$ cat src/rtl/pcie_dllp_tx_sched_pkg.sv
// ============================================================================
// Module   : pcie_dllp_tx_sched_pkg
// Brief    : DLLP type codes, packet layouts and field packers for DLLP TX.
// Revision : 1.0 - initial release
// ============================================================================
`default_nettype none

package pcie_dllp_tx_sched_pkg;

    localparam logic [7:0]  c_dllp_ack       = 8'h00;
    localparam logic [7:0]  c_dllp_nak       = 8'h10;
    localparam logic [7:0]  c_dllp_updfc_p   = 8'h80;
    localparam logic [7:0]  c_dllp_updfc_np  = 8'h90;
    localparam logic [7:0]  c_dllp_updfc_cpl = 8'hA0;
    localparam logic [15:0] c_crc16_poly     = 16'h100B;
    localparam logic [15:0] c_crc16_seed     = 16'hFFFF;

    // Content bytes packed byte3..byte0, so byte0 (type) sits in [7:0].
    typedef struct packed {
        logic [7:0] seq_lo;
        logic [3:0] rsvd_b2;
        logic [3:0] seq_hi;
        logic [7:0] rsvd_b1;
        logic [7:0] dtype;
    } acknak_dllp_t;

    typedef struct packed {
        logic [7:0] data_lo;
        logic [1:0] hdr_lo;
        logic [1:0] data_scale;
        logic [3:0] data_hi;
        logic [1:0] hdr_scale;
        logic [5:0] hdr_hi;
        logic [7:0] dtype;
    } updfc_dllp_t;

    typedef struct packed {
        logic [15:0] rsvd;
        logic [15:0] crc;
        logic [31:0] content;
    } dllp_word_t;

    function automatic acknak_dllp_t make_acknak(input logic [7:0] dtype, input logic [11:0] seq);
        acknak_dllp_t p;
        p        = '0;
        p.dtype  = dtype;
        p.seq_hi = seq[11:8];
        p.seq_lo = seq[7:0];
        return p;
    endfunction

    function automatic updfc_dllp_t make_updfc(input logic [7:0] dtype, input logic [7:0] hdr,
                                               input logic [11:0] data);
        updfc_dllp_t p;
        p         = '0;
        p.dtype   = dtype;
        p.hdr_hi  = hdr[7:2];
        p.hdr_lo  = hdr[1:0];
        p.data_hi = data[11:8];
        p.data_lo = data[7:0];
        return p;
    endfunction

endpackage

`default_nettype wire

$ cat src/rtl/pcie_dllp_tx_sched_crc16.sv
// ============================================================================
// Module   : pcie_dllp_crc16
// Brief    : Combinational DLLP CRC16 over the four content bytes.
// Revision : 1.0 - initial release
// ============================================================================
`default_nettype none

module pcie_dllp_crc16
    import pcie_dllp_tx_sched_pkg::*;
(
    input  logic [31:0] data,
    output logic [15:0] crc
);

    logic [15:0] w_lfsr;

    // Bits enter byte0 bit0 first; result is complemented and bit-reversed so
    // CRC bit 15 lands in byte4 bit 0.
    always_comb begin
        w_lfsr = c_crc16_seed;
        for (int i = 0; i < 32; i++) begin
            if (w_lfsr[15] ^ data[i]) begin
                w_lfsr = {w_lfsr[14:0], 1'b0} ^ c_crc16_poly;
            end else begin
                w_lfsr = {w_lfsr[14:0], 1'b0};
            end
        end
        crc = '0;
        for (int i = 0; i < 16; i++) begin
            crc[i] = ~w_lfsr[15-i];
        end
    end

endmodule

`default_nettype wire

$ cat src/rtl/pcie_dllp_tx_sched.sv
// ============================================================================
// Module   : pcie_dllp_tx_sched
// Brief    : Ack/Nak/UpdateFC DLLP scheduler with Ack coalescing and FC refresh.
// Revision : 1.0 - initial release
// ============================================================================
`default_nettype none

module pcie_dllp_tx_sched
    import pcie_dllp_tx_sched_pkg::*;
#(
    parameter int         ACK_TIMER_CYCLES = 64,
    parameter int         FC_UPDATE_CYCLES = 256,
    parameter logic [2:0] VC_ID            = 3'd0
) (
    input  logic        clk,
    input  logic        rst_n,
    input  logic        dl_active_i,
    input  logic        ack_req_i,
    input  logic [11:0] ack_seq_i,
    input  logic        nak_req_i,
    input  logic [11:0] nak_seq_i,
    input  logic [2:0]  fc_upd_req_i,
    input  logic [23:0] fc_hdr_i,
    input  logic [35:0] fc_data_i,
    output logic        dllp_valid_o,
    output logic [63:0] dllp_o,
    input  logic        dllp_ready_i
);

    localparam int               c_ACK_W    = $clog2(ACK_TIMER_CYCLES);
    localparam int               c_FC_W     = $clog2(FC_UPDATE_CYCLES);
    localparam logic [c_ACK_W-1:0] c_ACK_LAST = c_ACK_W'(ACK_TIMER_CYCLES - 1);
    localparam logic [c_FC_W-1:0]  c_FC_LAST  = c_FC_W'(FC_UPDATE_CYCLES - 1);
    localparam logic [7:0]       c_vc_byte  = {5'b00000, VC_ID};

    typedef enum logic [0:0] {ST_EMPTY = 1'b0, ST_FULL = 1'b1} out_state_t;

    out_state_t         r_state, w_state_nxt;
    logic               r_nak_pend, r_ack_pend;
    logic [2:0]         r_fc_pend;
    logic [11:0]        r_ack_seq, r_nak_seq;
    logic [c_ACK_W-1:0] r_ack_timer;
    logic [c_FC_W-1:0]  r_fc_timer;
    dllp_word_t         r_dllp;

    logic        w_ack_due, w_fc_wrap, w_launch, w_sel_nak, w_sel_ack, w_acknak_go;
    logic [2:0]  w_sel_fc, w_fc_clr;
    logic [31:0] w_content;
    logic [15:0] w_crc;

    // Timer saturates at expiry, so "due" holds until an Ack/Nak launch clears it.
    assign w_ack_due = r_ack_pend && (r_ack_timer == c_ACK_LAST);
    assign w_fc_wrap = (r_fc_timer == c_FC_LAST);

    always_comb begin
        w_sel_nak = 1'b0;
        w_sel_ack = 1'b0;
        w_sel_fc  = 3'b000;
        w_content = '0;
        if (r_nak_pend) begin
            w_sel_nak = 1'b1;
            w_content = make_acknak(c_dllp_nak, r_nak_seq);
        end else if (w_ack_due) begin
            w_sel_ack = 1'b1;
            w_content = make_acknak(c_dllp_ack, r_ack_seq);
        end else if (r_fc_pend[0]) begin
            w_sel_fc  = 3'b001;
            w_content = make_updfc(c_dllp_updfc_p | c_vc_byte, fc_hdr_i[7:0], fc_data_i[11:0]);
        end else if (r_fc_pend[1]) begin
            w_sel_fc  = 3'b010;
            w_content = make_updfc(c_dllp_updfc_np | c_vc_byte, fc_hdr_i[15:8], fc_data_i[23:12]);
        end else if (r_fc_pend[2]) begin
            w_sel_fc  = 3'b100;
            w_content = make_updfc(c_dllp_updfc_cpl | c_vc_byte, fc_hdr_i[23:16], fc_data_i[35:24]);
        end
    end

    assign w_launch    = dl_active_i && (w_sel_nak || w_sel_ack || (|w_sel_fc))
                         && ((r_state == ST_EMPTY) || dllp_ready_i);
    assign w_acknak_go = w_launch && (w_sel_nak || w_sel_ack);
    assign w_fc_clr    = w_launch ? w_sel_fc : 3'b000;

    pcie_dllp_crc16 u_crc (
        .data (w_content),
        .crc  (w_crc)
    );

    always_comb begin
        w_state_nxt = r_state;
        case (r_state)
            ST_EMPTY: if (w_launch) w_state_nxt = ST_FULL;
            ST_FULL:  if (dllp_ready_i && !w_launch) w_state_nxt = ST_EMPTY;
            default:  w_state_nxt = ST_EMPTY;
        endcase
    end

    always_ff @(posedge clk or negedge rst_n) begin
        if (!rst_n) begin
            r_state <= ST_EMPTY;
        end else if (!dl_active_i) begin
            r_state <= ST_EMPTY;
        end else begin
            r_state <= w_state_nxt;
        end
    end

    always_ff @(posedge clk or negedge rst_n) begin
        if (!rst_n) begin
            r_dllp <= '0;
        end else if (w_launch) begin
            r_dllp <= '{rsvd: 16'h0000, crc: w_crc, content: w_content};
        end
    end

    // A request in the launch cycle of its own flag wins, keeping it pending.
    always_ff @(posedge clk or negedge rst_n) begin
        if (!rst_n) begin
            r_nak_pend  <= 1'b0;
            r_ack_pend  <= 1'b0;
            r_fc_pend   <= 3'b000;
            r_ack_seq   <= '0;
            r_nak_seq   <= '0;
            r_ack_timer <= '0;
            r_fc_timer  <= '0;
        end else if (!dl_active_i) begin
            r_nak_pend  <= 1'b0;
            r_ack_pend  <= 1'b0;
            r_fc_pend   <= 3'b000;
            r_ack_timer <= '0;
            r_fc_timer  <= '0;
        end else begin
            if (nak_req_i) begin
                r_nak_pend <= 1'b1;
                r_nak_seq  <= nak_seq_i;
            end else if (w_launch && w_sel_nak) begin
                r_nak_pend <= 1'b0;
            end
            if (ack_req_i) begin
                r_ack_pend <= 1'b1;
                r_ack_seq  <= ack_seq_i;
            end else if (w_acknak_go) begin
                r_ack_pend <= 1'b0;
            end
            if (w_acknak_go) begin
                r_ack_timer <= '0;
            end else if (r_ack_pend && !w_ack_due) begin
                r_ack_timer <= r_ack_timer + 1'b1;
            end
            r_fc_pend  <= w_fc_wrap ? 3'b111 : ((r_fc_pend & ~w_fc_clr) | fc_upd_req_i);
            r_fc_timer <= w_fc_wrap ? '0 : r_fc_timer + 1'b1;
        end
    end

    assign dllp_valid_o = (r_state == ST_FULL);
    assign dllp_o       = r_dllp;

endmodule

`default_nettype wire

$ cat config.mk
export PLATFORM = ihp-sg13g2
export DESIGN_NAME = pcie_dllp_tx_sched
export DESIGN_NICKNAME = d
export VERILOG_FILES = /design/src/rtl/pcie_dllp_tx_sched_pkg.sv /design/src/rtl/pcie_dllp_tx_sched_crc16.sv /design/src/rtl/pcie_dllp_tx_sched.sv
export SDC_FILE = /design/constraint.sdc
export NUM_CORES = 1
export LEC_CHECK = 0
export BUFFER_PORTS_ARGS = -buffer_cell sg13g2_buf_2
export CAP_MARGIN = 20
export CORE_MARGIN = 18
export CORE_UTILIZATION = 54
export DETAILED_ROUTE_END_ITERATION = 7
export PLACE_DENSITY = 0.79
export SYNTH_ARGS = -nofsm -noshare
export SYNTH_HDL_FRONTEND = slang
export SYNTH_SLANG_ARGS = --single-unit
$ cat constraint.sdc
create_clock -name clk -period 2.8 [get_ports clk]
set_input_delay 0.56 -clock clk [delete_from_list [all_inputs] [get_ports clk]]
set_output_delay 0.56 -clock clk [all_outputs]
set_load 0.02 [all_outputs]
==> flow_summary.toml, run 1 <==
[synthesis]
postSynthCellCount = 581
yosysWarnings = 1
synth.mux.area_fraction_pct = 6.685
ys_ff_latch = 83
synth_cell_type_count = 31
syn_avg_cell_area_um2 = 15.88
ys_top_cells_by_area = "sg13g2_dfrbpq_1, sg13g2_xnor2_1, sg13g2_mux2_1"
netlist.top_cell.by_area = "sg13g2_dfrbpq_1"
synth_xor_area_share_pct = 11.48
synth_sequential_area_ratio_pct = 44.06
netlist.area_leader.share_pct = 44.06
post_synthesis_simple_gate_area_fraction_pct = 16.40
largest_family_of_logic_cells_by_synthesized_area = "simple AND/OR/NAND/NOR gates"
synth_ff_type = "sg13g2_dfrbpq_1"
mappedNetlistArea_um2 = 9228
synth_compound_gate_area_share_pct = 14.80

[critical_path]
rr_worst_depth = 12
crit_type = "flop to flop"
crit_path_end_kind = "flop"
worstPathRequired_ns = 3.01
crit_fanout = 8
cp_data_arrival_time_ns = 2.71
reg2reg_slack_ns = 0.30
crit_path_start_kind = "flop"

[sta]
finalHoldViolCount = 0
slew_headroom_pct = 83.39
grt_setup_unrepaired = "false"
worst_pin_slew_ns = 0.4165
period_minus_slack_ns = 2.499
setup_slack_of_the_critical_path_after_layout_ns = 0.3011
final.period_utilization_pct = 89.25
drv_fanout = 1
timing.final.max_slew_violations = 0
hold-worst-slack_ns = 0.2818
setup_viol_count_final = 0
clk_skew_ns = 0.007365
timing.fmax_mhz = 400.2
totalNegativeSetupSlack_ns = 0

[clock_network]
clock_sink_count = 83
clock-root-buffer = "sg13g2_buf_4"
htreeDepth = 4
clkLatencyLatePin_ns = 0.34
cts_inserted_buffers = 17
tritoncts = "built"
path_clk_slew_ns = 0.04
bufs_on_longest_clock_path = 2
cts.hold.buffers_added = 0

[grt]
grt_start_max_net_pins = 17
grt_pass1_wl_mm = 32.23
grt_usage_pct = 10.18
metal2_usage_pct = 24.23
first_global_vias = 4788
gr-max-usage-layer = "Metal2"
antenna_violations_before_repair = 0
grt_overflow = 0
gr-usage-metal3_pct = 16.75
globalRoutemetal4Util_pct = 0.7015

[die]
floorplan.die.width_um = 166.7
core_region_area_um2 = 16720
num_io_pins = 158
nWellTaps = 0
die-area_um2 = 27800
floorplan.initialDensity_pct = 55.20
die_height_um = 166.7
num_rows = 34

[drt]
route.layer.metal2.wl_mm = 10.30
totalWireLength_mm = 21.04
drt_iter0_markers = 358
routed-wl-metal3_mm = 9.790
wl_metal4_um = 942
drcViolationCount = 0
drt_first_pass_iters = 4
drt-wirelength-per-cell_um = 27.61
ant_nets = 0
detailroute.via_count = 4646
post_drt_via_cell_ratio = 6.097

[cells_and_area]
flow.area_growth_from_synthesis_pct = 19.29
finish.net_count = 844
antenna-diode-count = 0
final_cells = 762
drive_gt1_share_pct = 20.08

[place]
place.port_buffers = 132
globalplace.congestion = 0.6106
post_dp_hpwl_mm = 17.35
place_inst = 730
preCtsSetupSlack_ns = 0.2520

[job]
max_cap_violations = 0

[power]
total_power_mw = 4.114
power.static_leakage_nw = 423.3
power_density_nw_per_um2 = 373.8
vdd_drop_max_mv = 3.380

[hold_path]
min_delay_path_depth = 2
hold_path_class = "flop to flop"

[run_status]
failed_checks = "fanout limit"
run_status = "complete, but fails checks"
cell families (layout without fill, tap and decap cells):
kind of cell,after synthesis,after routing
AO/OA/AOI/OAI,131,131
AND/OR/NAND/NOR,176,176
other,1,25
XOR/XNOR,73,73
multiplexers,34,34
flip-flops,83,83
buffers and inverters,83,240
cells in the mapped netlist, drive strengths merged (7+ instances only):
master,number
nand3,14
a221oi,20
buf,65
nand3b,7
xnor2,53
nand2,44
a22oi,12
inv,18
nor2,49
mux2,34
nand2b,11
a21oi,34
nor3,18
o21ai,52
nor2b,10
a21o,13
dfrbpq,83
xor2,20
routing by layer:
metal	up-vias	part of all wire, %
Metal1	2373	-
Metal2	2124	49
Metal3	147	47
Metal4	2	4.5
Metal5	-	0.0048
final timing paths:
kind / to / startpoint
worst max-delay path: dllp_o[46] / r_fc_pend[2]
worst min-delay path: dllp_o[40] / dllp_o[40]
worst max register to register: dllp_o[46] / r_fc_pend[2]
worst min register to register: dllp_o[40] / dllp_o[40]
max in group asynchronous: dllp_o[38] / rst_n
min in group asynchronous: r_ack_seq[3] / rst_n
per-stage QoR:
stage          util [%]  cell area (µm²)
2_1_floorplan         -             9402
3_3_place_gp      62.94            10520
3_5_place_dp      62.94            10520
4_1_cts           65.70            10980
5_1_grt           65.85            11010
6_report          65.85            11010
cells in the final DEF, fill, tap and decap left out, types with 3 or more instances in the layout:
| cell | n |
|---|---|
| sg13g2_buf_2 | 134 |
| sg13g2_dfrbpq_1 | 83 |
| sg13g2_buf_1 | 58 |
| sg13g2_xnor2_1 | 53 |
| sg13g2_o21ai_1 | 52 |
| sg13g2_nor2_1 | 49 |
| sg13g2_nand2_1 | 44 |
| sg13g2_a21oi_1 | 34 |
| sg13g2_mux2_1 | 34 |
| sg13g2_inv_1 | 31 |
| sg13g2_tielo | 25 |
| sg13g2_xor2_1 | 20 |
| sg13g2_a221oi_1 | 20 |
| sg13g2_nor3_1 | 17 |
| sg13g2_buf_8 | 16 |
| sg13g2_nand3_1 | 14 |
| sg13g2_a21o_1 | 13 |
| sg13g2_a22oi_1 | 12 |
| sg13g2_nand2b_1 | 10 |
| sg13g2_nor2b_1 | 10 |
| sg13g2_nand3b_1 | 7 |
| sg13g2_nand4_1 | 4 |
| sg13g2_nor4_1 | 4 |
| sg13g2_or3_1 | 4 |
| sg13g2_or2_1 | 3 |
| sg13g2_and2_1 | 3 |
| sg13g2_and4_1 | 3 |
sequential cells by signal, summed over array words and instances, names as in the netlist:
signal / flops
r_fc_timer: 8
r_ack_seq: 12
r_ack_pend: 1
r_fc_pend: 3
dllp_valid_o: 1
r_nak_pend: 1
dllp_o: 39
r_nak_seq: 12
r_ack_timer: 6
layout make-up:
type	count	area [µm²]
Clock inverter	13	70.76
Tie cell	25	181.4
Multi-Input combinational cell	414	4563
Sequential cell	83	4066
Fill cell	833	5710
Clock buffer	17	391.9
Timing Repair Buffer	192	1637
Inverter	18	97.98
worst max-delay path, cell delays in order, from the launching register on:
cell and delay [ns]:
sg13g2_dfrbpq_1 0.18, sg13g2_nor2b_1 0.31, sg13g2_buf_1 0.27, sg13g2_a221oi_1 0.13, sg13g2_nor3_1 0.14, sg13g2_a221oi_1 0.16, sg13g2_xnor2_1 0.26, sg13g2_xnor2_1 0.20
sg13g2_xnor2_1 0.15, sg13g2_nand3_1 0.18, sg13g2_nand2_1 0.16, sg13g2_xor2_1 0.18, sg13g2_o21ai_1 0.08
what timing repair did:
action                     CTS  global route
resized for setup            0             1
setup endpoints to repair    0             1
setup buffers                0             2
power breakdown:
group / total (mW) / internal [mW] / switching (mW)
Combinational: 1.34 / 0.589 / 0.754
Clock: 0.766 / 0.445 / 0.321
Sequential: 2.01 / 1.92 / 0.0830
Total: 4.11 / 2.96 / 1.16
Power figures use the tool's default switching activity.
==> run 2, diff against run 1 <==
--- a/config.mk
+++ b/config.mk
@@ -8,9 +8,10 @@
 export BUFFER_PORTS_ARGS = -buffer_cell sg13g2_buf_2
 export CAP_MARGIN = 20
 export CORE_MARGIN = 18
-export CORE_UTILIZATION = 54
+export CORE_UTILIZATION = 55
+export CTS_BUF_LIST = sg13g2_buf_4
 export DETAILED_ROUTE_END_ITERATION = 7
-export PLACE_DENSITY = 0.79
+export PLACE_DENSITY = 0.81
 export SYNTH_ARGS = -nofsm -noshare
 export SYNTH_HDL_FRONTEND = slang
 export SYNTH_SLANG_ARGS = --single-unit
==> flow_summary.toml, run 2 (synthesis results as in run 1) <==
[critical_path]
startpoint_of_the_worst_slack_reg_to_reg_timing_path = "r_ack_timer[1]"
r2r-end = "dllp_o[44]"
reg2reg_slack_ns = 0.21
cp_data_arrival_time_ns = 2.76
worst_path_cell_with_the_longest_stage_delay = "sg13g2_nor3_1"
critical_path.cell_chain = "nand3_1 -> nor3_1 -> buf_1 -> a21oi_1 -> o21ai_1 -> xnor2_1 -> xnor2_1 -> xnor2_1 -> nand4_1 -> nand3_1"
critPathMaxStageDelay_ns = 0.41
crit_top_cell = "sg13g2_xnor2_1"
rr_worst_depth = 10
crit_path_end_kind = "flop"
crit_type = "flop to flop"
worstPathRequired_ns = 2.97
crit_fanout = 6
crit_path_start_kind = "flop"

[drt]
drt_iter0_markers = 341
totalWireLength_mm = 21.51
drt_first_pass_iters = 4
drcViolationCount = 0
detailroute.via_count = 4731
post_drt_via_cell_ratio = 6.184
drt-wirelength-per-cell_um = 28.12
ant_nets = 0

[grt]
grt_pass1_wl_mm = 32.46
globalRoutemetal4Util_pct = 0.7419
grt_start_max_net_pins = 17
gr-usage-metal3_pct = 16.97
grt_overflow = 0
antenna_violations_before_repair = 0
metal2_usage_pct = 26.08
grt_usage_pct = 10.68
first_global_vias = 4859
gr-max-usage-layer = "Metal2"

[clock_network]
bufs_on_longest_clock_path = 2
clock_sink_count = 83
post_cts_resized = 0
cts_inserted_buffers = 17
path_clk_slew_ns = 0.05
clkLatencyLatePin_ns = 0.29
htreeDepth = 4
clock-root-buffer = "sg13g2_buf_4"
tritoncts = "built"

[power]
power.static_leakage_nw = 416.2
intPower_mw = 2.748
total_power_mw = 3.878
switching_share_pct = 29.12
p_comb_share_pct = 35.0
p_switching_mw = 1.129
vdd_drop_max_mv = 10.80
power_frac_seq_pct = 51.7
power_density_nw_per_um2 = 356.6
power_frac_clock_pct = 13.4

[cells_and_area]
antenna-diode-count = 0
final_cells = 765
max_reg_flops = 39
drive_gt1_share_pct = 19.74
flow.area_growth_from_synthesis_pct = 17.85
final_common_cell = "sg13g2_buf_2"
layout.cells.most_common_list = "sg13g2_buf_2, sg13g2_dfrbpq_1, sg13g2_buf_1"
finish.net_count = 847

[die]
num_io_pins = 158
floorplan.initialDensity_pct = 55.61
die-area_um2 = 27400
core_region_area_um2 = 16590
nWellTaps = 0
num_rows = 34
floorplan.die.width_um = 165.5
die_height_um = 165.5

[sta]
period_minus_slack_ns = 2.588
timing.final.max_slew_violations = 0
slew_headroom_pct = 82.59
timing.fmax_mhz = 386.4
worst_pin_slew_ns = 0.4365
drv_fanout = 1
final.period_utilization_pct = 92.42
totalNegativeSetupSlack_ns = 0
clk_skew_ns = 0.009171
setup_viol_count_final = 0
hold-worst-slack_ns = 0.2909
finalHoldViolCount = 0
grt_setup_unrepaired = "false"

[place]
globalplace.congestion = 0.6104
place.port_buffers = 132
place_inst = 733
post_dp_hpwl_mm = 18.00

[hold_path]
worstHoldStart = "dllp_o[42]"
whs_endpoint = "dllp_o[42]"
min_delay_path_depth = 2
hold_path_class = "flop to flop"

[job]
max_cap_violations = 0

[run_status]
failed_checks = "fanout limit"
run_status = "complete, but fails checks"
==> run 2: cell types whose count changed in the layout (fill, tap and decap cells not counted), sizes merged <==
cell and change:
buf +3
==> run 2: cell type report <==
type / count / area, µm²
inverter: 18 / 97.98
clock inverter: 13 / 70.76
multi-input combinational: 414 / 4556
sequential: 83 / 4066
timing repair buffer: 195 / 1657
clock buffer: 17 / 246.8
tie: 25 / 181.4
fill: 848 / 5719
==> run 2: metrics by stage <==
| stage | worst slack [ns] | util, % | instance area [µm²] |
|---|---|---|---|
| floorplan | 0.3812 | - | 9402 |
| global placement | 0.2971 | 63.54 | 10540 |
| detailed placement | 0.1803 | 63.54 | 10540 |
| CTS | 0.2548 | 65.45 | 10860 |
| global route | 0.008303 | 65.54 | 10880 |
| finish | 0.2122 | 65.54 | 10880 |
==> run 2: power groups by stage <==
stage / sequential [mW] / combinational [mW] / clock, mW
2_1_floorplan: 2.10 / 0.852 / 0
3_3_place_gp: 2.02 / 1.30 / 0
3_5_place_dp: 2.03 / 1.34 / 0
4_1_cts: 2.01 / 1.35 / 0.524
5_1_grt: 2.02 / 1.48 / 0.576
6_report: 2.00 / 1.36 / 0.518
==> run 2: worst max-delay path by stage <==
stage	start	to	slack, ns	depth (start not counted)
final	r_ack_timer[1]	dllp_o[44]	0.21	10
after global routing	r_fc_pend[0]	dllp_o[42]	0.008	14
after CTS	r_ack_timer[1]	dllp_o[43]	0.25	10
after detailed placement	fc_hdr_i[11]	dllp_o[44]	0.18	12
after global placement	fc_hdr_i[20]	dllp_o[43]	0.30	13
after floorplan	fc_hdr_i[11]	dllp_o[44]	0.38	11
==> run 2: timing repair <==
action / in CTS / in global routing
setup buffers: 0 / 2
setup endpoints to repair: 0 / 3
hold buffers: 0 / 0
==> run 2: worst max-delay path, delay by kind of cell, from the launching register on <==
family,cells,cell delay [ns]
buffers and inverters,1,0.23
XOR/XNOR,3,0.78
flip-flops,1,0.23
AND/OR/NAND/NOR,4,0.87
AO/OA/AOI/OAI,2,0.35
==> run 2: metal layers <==
layer   wire, µm  vias up  part of all wire, %
Metal5         0        -                    0
Metal4      1285        0                  6.0
Metal3      9710      202                   45
Metal2     10510     2159                   49
Metal1         -     2370                    -
